File: src/rtl/assert_event_monitor.sv
// Pass/fail collector for SVA checker channels: saturating counters, FWFT failure log, consecutive-fail alarms.
// Build option: define ASSERT_MON_ALARM_EN to compile in the per-channel run counters and alarm outputs.
module assert_event_monitor #(
  parameter int N      = 2,
  parameter int CNT_W  = 16,
  parameter int TS_W   = 16,
  parameter int DEPTH  = 8,
  parameter int THRESH = 3
) (
  input  logic                 clk,
  input  logic                 rst,
  input  logic [N-1:0]         pass,
  input  logic [N-1:0]         fail,
  output logic [N*CNT_W-1:0]   pass_cnt,
  output logic [N*CNT_W-1:0]   fail_cnt,
  output logic                 log_valid,
  output logic [N+TS_W-1:0]    log_data,
  input  logic                 log_pop,
  output logic                 log_ovf,
  output logic [7:0]           drop_cnt,
  output logic [N-1:0]         proto_err,
  output logic [N-1:0]         alarm
);

  localparam int AW = (DEPTH > 1) ? $clog2(DEPTH) : 1;
  localparam logic [AW:0] DEPTH_C = (AW+1)'(DEPTH);

  logic [TS_W-1:0]             ts;
  logic [N-1:0][CNT_W-1:0]     pass_q;
  logic [N-1:0][CNT_W-1:0]     fail_q;
  logic [N+TS_W-1:0]           mem [DEPTH];
  logic [AW-1:0]               rd_ptr;
  logic [AW-1:0]               wr_ptr;
  logic [AW:0]                 count;
  logic                        push;
  logic                        full;
  logic                        pop_ok;
  logic                        push_ok;
  logic                        drop;

  always_ff @(posedge clk or posedge rst) begin
    if (rst) ts <= '0;
    else     ts <= ts + TS_W'(1);
  end

  always_ff @(posedge clk or posedge rst) begin
    if (rst) begin
      pass_q <= '0;
      fail_q <= '0;
    end else begin
      for (int unsigned i = 0; i < N; i++) begin
        if (pass[i] && (pass_q[i] != '1)) pass_q[i] <= pass_q[i] + CNT_W'(1);
        if (fail[i] && (fail_q[i] != '1)) fail_q[i] <= fail_q[i] + CNT_W'(1);
      end
    end
  end

  assign pass_cnt = pass_q;
  assign fail_cnt = fail_q;

  always_ff @(posedge clk or posedge rst) begin
    if (rst) proto_err <= '0;
    else     proto_err <= proto_err | (pass & fail);
  end

  // A pop in the same cycle frees the head slot, so a push into a full FIFO still lands.
  always_comb begin
    push    = |fail;
    full    = (count == DEPTH_C);
    pop_ok  = log_pop && (count != '0);
    push_ok = push && (!full || pop_ok);
    drop    = push && full && !pop_ok;
  end

  always_ff @(posedge clk or posedge rst) begin
    if (rst) begin
      rd_ptr <= '0;
      wr_ptr <= '0;
      count  <= '0;
    end else begin
      if (pop_ok)  rd_ptr <= rd_ptr + AW'(1);
      if (push_ok) wr_ptr <= wr_ptr + AW'(1);
      case ({push_ok, pop_ok})
        2'b10:   count <= count + (AW+1)'(1);
        2'b01:   count <= count - (AW+1)'(1);
        default: count <= count;
      endcase
    end
  end

  always_ff @(posedge clk) begin
    if (push_ok) mem[wr_ptr] <= {fail, ts};
  end

  always_comb begin
    log_valid = (count != '0);
    log_data  = log_valid ? mem[rd_ptr] : '0;
  end

  always_ff @(posedge clk or posedge rst) begin
    if (rst) begin
      log_ovf  <= 1'b0;
      drop_cnt <= '0;
    end else if (drop) begin
      log_ovf <= 1'b1;
      if (drop_cnt != '1) drop_cnt <= drop_cnt + 8'd1;
    end
  end

`ifdef ASSERT_MON_ALARM_EN
  localparam int RW = (THRESH > 0) ? $clog2(THRESH + 1) : 1;
  localparam logic [RW-1:0] THRESH_R = RW'(THRESH);

  logic [N-1:0][RW-1:0] run;

  // Coincident pass and fail counts as a fail for the run.
  always_ff @(posedge clk or posedge rst) begin
    if (rst) begin
      run <= '0;
    end else begin
      for (int unsigned i = 0; i < N; i++) begin
        if (fail[i]) begin
          if (run[i] != THRESH_R) run[i] <= run[i] + RW'(1);
        end else if (pass[i]) begin
          run[i] <= '0;
        end
      end
    end
  end

  always_comb begin
    alarm = '0;
    for (int unsigned i = 0; i < N; i++) alarm[i] = (run[i] == THRESH_R);
  end
`else
  always_comb alarm = '0;
`endif

endmodule
File: config.mk
export PLATFORM = asap7
export DESIGN_NAME = assert_event_monitor
export DESIGN_NICKNAME = d
export VERILOG_FILES = /design/src/rtl/assert_event_monitor.sv
export SDC_FILE = /design/constraint.sdc
export NUM_CORES = 1
export LEC_CHECK = 0
export ABC_AREA = 1
export BUFFER_PORTS_ARGS = -buffer_cell BUFx2_ASAP7_75t_R
export CAP_MARGIN = 25
export CORE_MARGIN = 0.5
export CORE_UTILIZATION = 40
export CORNER = TC
export CTS_CLUSTER_DIAMETER = 50
export DETAILED_ROUTE_END_ITERATION = 7
export GPL_TIMING_DRIVEN = 0
export PLACE_DENSITY = 0.7
export SYNTH_ARGS = -nofsm -noshare
export SYNTH_HDL_FRONTEND = slang
export SYNTH_SLANG_ARGS = --single-unit
File: constraint.sdc
# times in ps, capacitances in fF
create_clock -name clk -period 670 [get_ports clk]
set_input_delay 67 -clock clk [delete_from_list [all_inputs] [get_ports clk]]
set_output_delay 67 -clock clk [all_outputs]
set_load 5 [all_outputs]
**Word-level counts from Yosys, hierarchy flattened**

Memories as Yosys holds them, arrays and structs flattened.
Cells that the tools add are included.

- Add/sub/neg operators: 10
- Reductions and logical operators: 15
- Mux-type cells: 4
- Bitwise gates (word level): 2
- Equality and inequality tests: 8

Operators by type and width:

| cell | number |
|---|---|
| adder 16 x 1 -> 16 bit, second input constant | 5 |
| inequality test 16 bit, second input constant | 4 |
| 2-to-1 mux 18 bit | 1 |
| adder 8 x 1 -> 8 bit, second input constant | 1 |
| logical AND 1 bit | 8 |
| inequality test 8 bit, second input constant | 1 |
| one-hot mux 4 bit (2 select lines) | 1 |
| adder 3 x 1 -> 3 bit, second input constant | 2 |
| adder 4 x 1 -> 4 bit, second input constant | 1 |
| == test 4 bit, second input constant | 1 |
| nonzero test 4 bit | 1 |
| subtractor 4 x 1 -> 4 bit, second input constant | 1 |
| AND 2 bit | 1 |
| == test 2 x 1 -> 1 bit, second input constant | 1 |
| == test 2 bit, second input constant | 1 |
| zero test 1 bit | 2 |
| 2-to-1 mux 1 bit | 2 |
| bitwise OR 2 bit | 1 |
| AND reduction 2 bit | 1 |
| nonzero test 2 bit | 1 |
| OR reduction 2 bit | 1 |
| logical OR 1 bit | 1 |

- Bits of input ports: 7
- Memories: 1
- RAM bits: 144
- Output and inout port bits: 96
- Register bits after elaboration: 101

Memories:

| memory | depth | width | rd ports | clocked after memory_dff | write ports | line | RTL |
|---|---|---|---|---|---|---|---|
| mem | 8 | 18 | 1 | 0 | 1 | 31 | `logic [N+TS_W-1:0] mem [DEPTH];` |

**Depth between registers and ports, before layout**

Gate-level depths: netlist of the first run.

- Word-level depth: 6
- Depth in mapped cells: 10
- Gate-level depth less buffers: 9

**Worst setup path before layout of the first run**

OpenSTA, ideal clock, no wires.

- Kind: reg-to-output
- Start: register rd_ptr[1]
- End: output port log_data[10]
- Path buffers: 3
- Data arrival time: 247.4 ps
- Cell stages (with the launch flop): 9
- Data required time: 603.0 ps
- Path slack: 355.6 ps
- Path through: DFFASRHQNx1 > BUFx2 > INVx1 > BUFx2 > BUFx2 > AO21x1 > AO21x1 > AND3x1 > NOR2x1

- Cells in the longest elaborated chain, start to end: 2

Ends and longest elaborated chain:

| item | line | RTL |
|---|---|---|
| start, declared | 32 | `logic [AW-1:0] rd_ptr;` |
| start signal, assigned | 81 | `if (pop_ok) rd_ptr <= rd_ptr + AW'(1);` |
| memory read (8 x 18 bit) | n/a |  |
| 2-to-1 mux 18 bit | 97 | `log_data = log_valid ? mem[rd_ptr] : '0;` |
| end, declared | 17 | `output logic [N+TS_W-1:0] log_data,` |

Every way passes these cells.

**Worst setup path in the final report of the first run**

- Start: register rd_ptr[1]
- End: output port log_data[15]

The elaborated chain is that of the path after synthesis.

==> qor.yml, run 1 <==
crit_required_ps: 603
crit_path_max_incr_delay_ps: 55
drt-total-wl_mm: 3.28
relSlewSlack: 0.626
clockBufferDepth: 3
avgSynthCellArea_sq_um: 0.139
fmaxAchievable_mhz: 2110
critPathLaunchType: "register"
crit_type: "register to output port"
dp_hpwl_mm: 2.49
drtPass1Iterations: 3
cts.repair.resized: 0
via_per_inst: 6.78
num_antenna_cells: 0
grt_max_degree: 41
syn2layout_area_growth_pct: 14.9
io_pins: 103
post_route_cells_drive_above_1_share: 0.237
seq_area_frac_synth: 0.448
crit_chain: "BUFx2, INVx1, BUFx2, BUFx2, AO21x1, AO21x1, AND3x1, NOR2x1, BUFx2"
synth_common_cells: "AO21x1, NAND2x1, DFFHQNx1, OAI21x1, NOR2x1"
drc: 0
crit_path_max_fanout: 10
cts_buffers: 30
crit_path_frequent_cell: "BUFx2"
start_util: 0.403
grt_overflow: 0
gp_congestion: 0.536
synth_cells: 1293
finalCriticalPeriod_ps: 473
cap_violations: 0
clkSinkCount: 245
cp.arrival_ps: 406
irDropWorstVdd_v: 0.00390
die_area_sq_um: 491
drt_iter0_drc: 208
yosysMostFrequentCell: "AO21x1"
fin_cells: 1712
maxSlewViolCount: 0
fin_util: 0.463
whs_ps: 10.3
skew_ps: 9.74
cpMaxStageDelayCell: "DFFASRHQNx1"
yosysUniqueCellTypes: 35
timing.critical_path.buf_inv: 5
synthFlopType: "DFFHQNx1"
grt_pass1_wl_mm: 5.38
synthTopCellsByArea: "DFFHQNx1, DFFASRHQNx1, AO21x1"
place_inst: 1650
rsz0062_at_grt: "false"
dieHeight_um: 22.2
drtAntennaViolNets: 0
grt_use_total: 0.0823
setup_tns_ps: 0
synth_area_sq_um: 179
yosysWarningCount: 1
fp-row-count: 78
status: "completed"
wl_per_cell_um: 1.91
leakage_nw: 168
grt_pass1_vias: 11100
die_w_um: 22.2
finalCritPeriodShare: 0.706
nNetsFinal: 1540
setup_violations: 0
vias: 11600
cp_top_family: "buffers and inverters"
cts_max_level: 1
port_buffers: 98
max_slew.worst_pin.slew_ps: 120
path_clk_slew_ps: 17
synth_top_area_frac: 0.234
fillerInstances: 2194
clock_latency_ps: 107
hold_viol_final: 0
total_power_w: 0.00203
synth_top_area_cell: "DFFHQNx1"
cts_tree: "done"
hold_path.class: "input pin to register"
endpoint_kind: "output port"
async_reset_ff_frac: 0.412
synth-seq-cells: 245
core-area_sq_um: 445
pwr_density_cell_mw_per_mm2: 9860
cts-root-buf: "BUFx4"
## path summary, 6_finish.rpt
path                             startpoint           end  slack (ps)  depth (start not counted)
worst min register to register    mem[1][4]     mem[1][4]          51                          1
max in group asynchronous               rst  proto_err[0]         519                          6
min in group asynchronous               rst  pass_cnt[28]          17                          4
worst max register to register  fail_cnt[0]   fail_cnt[4]         353                          7
worst max-delay path              rd_ptr[1]  log_data[15]         197                          9
worst min-delay path                fail[0]  fail_cnt[14]          10                          4
## area by class of cell
cell class / count / area [sq um] / share of cell area
clock buffer: 52 / 8.76 / 0.0426
buffer: 75 / 6.34 / 0.0308
tap: 156 / 4.55 / 0.0221
multi-input combinational: 848 / 86.8 / 0.422
clock inverter: 4 / 0.569 / 0.00276
sequential: 245 / 80.3 / 0.390
timing repair buffer: 106 / 8.34 / 0.0405
tie: 103 / 4.51 / 0.0219
inverter: 123 / 5.74 / 0.0279
## sequential cells by signal, summed over array words and instances (netlist names)
register / flops
drop_cnt: 8
mem: 144
proto_err: 2
ts: 16
log_ovf: 1
rd_ptr: 3
pass_cnt: 32
count: 4
wr_ptr: 3
fail_cnt: 32
## cell usage in the layout (no fill, tap or decap), types with 2 or more instances in the layout
cell type    synthesis  routed
NAND3x1              8       8
AND2x2              26      26
NAND2x1            182     182
INVx2               16      16
INVx1              106     105
AND3x1              43      43
BUFx4                0       4
NAND2x2              7       7
AND4x1               6       6
OR4x1                2       2
AO32x1              18      18
BUFx6f               5       5
NOR3x1               4       4
AO21x1             198     198
NAND3x2              2       2
TIEHIx1              1     101
BUFx2               47     158
TIELOx1              1       2
OAI21x1            134     134
AOI211x1             3       3
DFFHQNx1           144     144
BUFx4f               0       5
INVx3                0       4
NOR2x1             117     117
DFFASRHQNx1        101     101
XOR2x2              60      60
BUFx8                0      27
BUFx3               22      22
XNOR2x2              3       3
BUFx24               0       4
BUFx10               0       6
OA21x2               5       5
AOI21x1             17      17
NOR2x2               8       8
## worst min-delay path, cell delays in order
cell and delay, ps:
BUFx2 16, BUFx6f 19, NAND2x1 15, OAI21x1 11
## stage by stage
step	setup WS (ps)	instance area, sq um
2_1_floorplan	335	184
3_3_place_gp	229	195
3_5_place_dp	306	196
4_1_cts	189	206
5_1_grt	174	206
6_report	197	206
## routing by layer
metal,vias up,share of wire,wire [um],track usage
M7,-,0,0,0
M6,0,0,0,0
M5,0,0.030,98,0.0178
M4,99,0.061,200,0.0168
M3,441,0.49,1610,0.170
M2,6506,0.42,1370,0.197
M1,4564,-,-,-
## timing repair
action / in CTS / in global routing
setup buffers: 0 / 0
hold buffers: 6 / 0
hold endpoints to repair: 42 / 0
## cell families (layout without fill, tap and decap cells)
| group | Yosys count | count (layout) | share of synthesized area |
|---|---|---|---|
| fa+ha+maj | 1 | 1 | 0.00114 |
| flops | 245 | 245 | 0.448 |
| other cells | 2 | 103 | 0.000488 |
| compound gates | 377 | 377 | 0.214 |
| xor+xnor | 63 | 63 | 0.0564 |
| simple gates | 407 | 407 | 0.212 |
| buf+inv | 198 | 360 | 0.0673 |
## power by group
| group | switching [W] | internal (W) | leakage, nW |
|---|---|---|---|
| clock | 0.000164 | 0.000255 | 12.5 |
| sequential | 0.0000979 | 0.000597 | 49.1 |
| combinational | 0.000524 | 0.000392 | 107 |
(Power assumes the default switching activity.)
==> inputs of run 2 (changes only) <==
--- a/config.mk
+++ b/config.mk
@@ -5,7 +5,7 @@
 export SDC_FILE = /design/constraint.sdc
 export NUM_CORES = 1
 export LEC_CHECK = 0
-export ABC_AREA = 1
+export ABC_AREA = 0
 export BUFFER_PORTS_ARGS = -buffer_cell BUFx2_ASAP7_75t_R
 export CAP_MARGIN = 25
 export CORE_MARGIN = 0.5
==> constraint.sdc (replaced) <==
# times in ps, capacitances in fF
create_clock -name clk -period 455 [get_ports clk]
set_input_delay 45.5 -clock clk [delete_from_list [all_inputs] [get_ports clk]]
set_output_delay 45.5 -clock clk [all_outputs]
set_load 5 [all_outputs]
==> qor.yml, run 2 <==
wl_per_cell_um: 2.00
nNetsFinal: 1522
synth_top_area_frac: 0.243
synthTopCellsByArea: "DFFHQNx1, DFFASRHQNx1, NAND2x1"
irDropWorstVdd_v: 0.00842
multiInputGateArea_sq_um: 78.2
dp_hpwl_mm: 2.51
drc: 0
maxSlewViolCount: 0
cts-root-buf: "BUFx4"
pwr_density_cell_mw_per_mm2: 17000
fp-row-count: 76
synth-seq-cells: 245
final_cell_mix: "BUFx2, INVx1, NAND2x1"
drtPass1Iterations: 4
setup_tns_ps: 0
port_buffers: 99
num_antenna_cells: 0
fin_util: 0.466
grt_max_degree: 44
synth_area_sq_um: 172
wl_m4_um: 310
finalCriticalPeriod_ps: 437
synth_common_cells: "INVx1, NAND2x1, DFFHQNx1, DFFASRHQNx1"
cts_max_level: 1
drtAntennaViolNets: 0
min_path_cells: 3
vias: 11500
wl_m2_mm: 1.36
seq_area_frac_synth: 0.465
dp_slack_ps: 105
seq_area_sq_um: 80.3
worst_slack_ps: 17.9
synthSimpleGateAreaFrac: 0.223
start_util: 0.406
synthAdderAreaFrac: 0.00118
largest_register: "mem"
crit_required_ps: 410
crit_type: "register to output port"
core-area_sq_um: 424
yosysMostFrequentCell: "INVx1"
fmaxAchievable_mhz: 2290
synth_cells: 1264
drt_iter0_drc: 253
leakage_nw: 157
via_per_inst: 6.84
relSlewSlack: 0.727
largest_reg_flops: 144
critPathLaunchType: "register"
post_route_cells_drive_above_1_share: 0.362
cts_buffers: 30
cp.arrival_ps: 392
async_reset_ff_frac: 0.412
synthFlopType: "DFFHQNx1"
hold_viol_final: 0
wl_m3_mm: 1.62
final_common_cell: "BUFx2"
grt_pass1_vias: 10900
hold_path.class: "input pin to register"
finalCritPeriodShare: 0.961
endpoint_kind: "output port"
syn2layout_area_growth_pct: 14.6
yosysWarningCount: 1
io_pins: 103
r2r_cells: 6
gp_congestion: 0.562
synth_compound_area_frac: 0.170
avgSynthCellArea_sq_um: 0.136
grt_use_total: 0.0852
dieHeight_um: 21.8
status: "completed"
grt_pass1_wl_mm: 5.34
crit_path_max_fanout: 10
clockBufferDepth: 3
cap_violations: 0
grt_overflow: 0
clkSinkCount: 245
cts_tree: "done"
rsz0062_at_grt: "false"
yosysUniqueCellTypes: 28
synth_top_area_cell: "DFFHQNx1"
path_clk_slew_ps: 16
die_w_um: 21.8
yosys.area_share.xor_xnor: 0.0587
skew_ps: 7.83
clock_latency_ps: 104
max_slew.worst_pin.slew_ps: 87.3
synth_comb_area_leader: "simple AND/OR/NAND/NOR gates"
fillerInstances: 2115
drt-total-wl_mm: 3.37
die_area_sq_um: 474
setup_violations: 0
run 2: cell type report:
type,instances,share of cell area
Tie cell,103,0.0228
Buffer,90,0.0350
Sequential cell,245,0.406
Clock inverter,5,0.00140
Clock buffer,48,0.0334
Timing Repair Buffer,117,0.0470
Tap cell,152,0.0224
Inverter,164,0.0365
Multi-Input combinational cell,763,0.395
run 2: cell families (layout without fill, tap and decap cells):
kind of cell,count (synthesis),count (layout)
and+or+nand+nor,431,431
buffers and inverters,254,424
xor gates and xnor gates,63,63
adders and majority gates,1,1
DFF,245,245
AOI/OAI and AO/OA,268,268
other,2,103
run 2: repair_timing:
item,CTS,global route
gates resized for setup,2,6
setup buffers,0,2
hold buffers,13,1
hold endpoints to repair,96,1
pin swaps,0,0
gates cloned,0,0
endpoints found under the setup margin,10,18
run 2: worst paths after layout:
check                          start           end  slack (ps)
max in group asynchronous        rst        ts[15]         391
min in group asynchronous        rst  fail_cnt[24]          19
hold / removal               fail[0]       log_ovf           9
hold reg to reg            mem[2][2]     mem[2][2]          53
setup reg to reg               ts[4]        ts[15]         120
setup / recovery           rd_ptr[0]   log_data[0]          18
run 2: power by group:
| group | internal (W) | switching (W) |
|---|---|---|
| Combinational | 0.000756 | 0.000851 |
| Sequential | 0.00107 | 0.000183 |
| Clock | 0.000265 | 0.000226 |
run 2: routing by layer:
metal	share of wire	GRT usage
M7	0	0
M6	0	0
M5	0.024	0.0138
M4	0.092	0.0205
M3	0.48	0.169
M2	0.40	0.213
run 2: per-stage QoR:
step	hold slack [ps]	cells	total power, W	area (sq um)
global route	0.0111	1687	0.00347	198
detailed placement	53.0	1618	0.00287	189
floorplan	48.7	1365	0.00258	177
CTS	0.0542	1684	0.00336	197
finish	8.92	1687	0.00335	198
global placement	51.5	1616	0.00285	189
run 2: worst max-delay path: stages (launching register included):
cell	delay, ps
DFFASRHQNx1	54
BUFx2	28
BUFx3	34
BUFx4f	37
NAND2x1	12
OA211x2	35
OR3x1	31
AND3x1	23
BUFx2	31
==> inputs of run 3 (changes only) <==
--- a/config.mk
+++ b/config.mk
@@ -6,15 +6,15 @@
 export NUM_CORES = 1
 export LEC_CHECK = 0
 export ABC_AREA = 0
-export BUFFER_PORTS_ARGS = -buffer_cell BUFx2_ASAP7_75t_R
 export CAP_MARGIN = 25
 export CORE_MARGIN = 0.5
 export CORE_UTILIZATION = 40
 export CORNER = TC
 export CTS_CLUSTER_DIAMETER = 50
 export DETAILED_ROUTE_END_ITERATION = 7
+export DONT_BUFFER_PORTS = 1
 export GPL_TIMING_DRIVEN = 0
-export PLACE_DENSITY = 0.7
+export PLACE_DENSITY = 0.68
 export SYNTH_ARGS = -nofsm -noshare
 export SYNTH_HDL_FRONTEND = slang
 export SYNTH_SLANG_ARGS = --single-unit
==> qor.yml, run 3 (synthesis results as in run 2) <==
status: "completed"
fillerInstances: 2075
grt_pass1_vias: 10500
clock_latency_ps: 106
port_buffers: 0
maxSlewViolCount: 0
hold_path.class: "input pin to register"
largest_reg_flops: 144
dp_hpwl_mm: 2.48
wl_per_cell_um: 2.08
m4_usage: 0.0288
internal_power_w: 0.00204
total_power_w: 0.00328
cts_max_level: 1
finalCritPeriodShare: 0.960
post_route_cells_drive_above_1_share: 0.330
dieHeight_um: 21.8
dp_slack_ps: 118
grt_overflow: 0
setup_tns_ps: 0
grt_util_m3: 0.168
largest_register: "mem"
cp.arrival_ps: 391
gp_congestion: 0.567
syn2layout_area_growth_pct: 11.1
critPathLaunchType: "register"
start_util: 0.406
cts_buffers: 31
grt_pass1_wl_mm: 5.26
finish.instance_area_sq_um: 192
combPwrFrac: 0.458
crit_required_ps: 410
grt_use_m2: 0.201
skew_ps: 9.46
drt-total-wl_mm: 3.33
num_antenna_cells: 0
die_area_sq_um: 474
fmaxAchievable_mhz: 2290
via_per_inst: 6.97
nNetsFinal: 1432
busiest_layer: "M2"
fin_cells: 1599
io_pins: 103
reg2reg_setup_slack_ps: 121
r2r_cells: 6
p_sw_frac: 0.378
setup_violations: 0
leakage_nw: 150
drt_iter0_drc: 192
vias: 11200
relSlewSlack: 0.595
switching_power_w: 0.00124
final_common_cell: "INVx1"
clkSinkCount: 245
hold_viol_final: 0
max_slew.worst_pin.slew_ps: 130
rr_endpoint: "ts[15]"
cap_violations: 0
p_clk_frac: 0.159
crit_type: "register to output port"
pwr_density_cell_mw_per_mm2: 17100
fp-row-count: 76
grt_use_total: 0.0842
endpoint_kind: "output port"
rsz0062_at_grt: "false"
crit_end: "log_data[5]"
crit_path_max_fanout: 10
drtAntennaViolNets: 0
irDropWorstVdd_v: 0.00654
drtPass1Iterations: 3
power_frac_seq: 0.383
final_cell_mix: "INVx1, NAND2x1, DFFHQNx1"
cts-root-buf: "BUFx4"
finalCriticalPeriod_ps: 437
reg2reg_from: "ts[4]"
place_inst: 1519
clockBufferDepth: 3
grt_max_degree: 43
dpl_cell_area_sq_um: 182
worst_slack_ps: 18.2
path_clk_slew_ps: 16
crit_start: "rd_ptr[1]"
cts_tree: "done"
core-area_sq_um: 424
die_w_um: 21.8
drc: 0
==> run 3: cell count changes in the layout (fill, tap and decap cells not counted) <==
cell     change
AND3x2       +8
BUFx16f      +1
INVx2        -1
INVx3        +1
AND3x1       -8
BUFx4f       +5
BUFx3        -1
BUFx2       -91
BUFx4        -1
INVx1        -1
BUFx24       -1
BUFx10       +1
==> run 3: area by class of cell <==
| class | count | area, sq um | area share |
|---|---|---|---|
| Sequential cell | 245 | 80.3 | 0.419 |
| Multi-Input combinational cell | 763 | 78.3 | 0.409 |
| Clock buffer | 52 | 7.26 | 0.0379 |
| Inverter | 164 | 7.20 | 0.0376 |
| Buffer | 90 | 6.85 | 0.0358 |
| Tie cell | 103 | 4.51 | 0.0235 |
| Tap cell | 152 | 4.43 | 0.0231 |
| Timing Repair Buffer | 26 | 2.54 | 0.0132 |
| Clock inverter | 4 | 0.262 | 0.00137 |
==> run 3: power groups by stage <==
stage | Combinational, W | Sequential (W) | Clock (W)
after floorplan | 0.00132 | 0.00126 | 0
after global placement | 0.00146 | 0.00128 | 0
after detailed placement | 0.00148 | 0.00128 | 0
after CTS | 0.00149 | 0.00126 | 0.000529
after global routing | 0.00157 | 0.00127 | 0.000550
final | 0.00150 | 0.00126 | 0.000521
==> run 3: worst max-delay path, stage by stage (launching register included) <==
cell,delay (ps)
DFFASRHQNx1,54
BUFx2,33
INVx1,34
BUFx2,44
OA211x2,46
OR3x1,31
AND3x1,38
==> run 3: worst min-delay path by stage <==
stage               startpoint  slack (ps)  depth (start not counted)     endpoint
finish                 pass[0]           8                          4  pass_cnt[5]
global route           pass[0]         0.4                          4  pass_cnt[5]
CTS                    pass[0]           4                          4  pass_cnt[5]
detailed placement       ts[0]          51                          0        ts[0]
global placement         ts[0]          52                          0        ts[0]
floorplan                ts[0]          49                          0        ts[0]
==> run 3: timing repair <==
| item | in CTS | in global routing |
|---|---|---|
| hold buffers | 21 | 1 |
| endpoints found under the hold margin | 142 | 1 |
| setup endpoints to repair | 0 | 16 |
| gates resized for setup | 0 | 12 |
| setup buffers | 0 | 2 |
==> run 3: per-stage QoR <==
step | hold slack (ps) | util
finish | 7.93 | 0.452
global route | 0.356 | 0.452
CTS | 3.72 | 0.450
detailed placement | 51.4 | 0.429
global placement | 51.5 | 0.427
floorplan | 48.7 | -
==> run 3: metal layers <==
metal	up-vias	wire length, um
M1	4331	-
M2	6203	1320
M3	523	1610
M4	95	318
M5	0	83
M6	0	0
M7	-	0
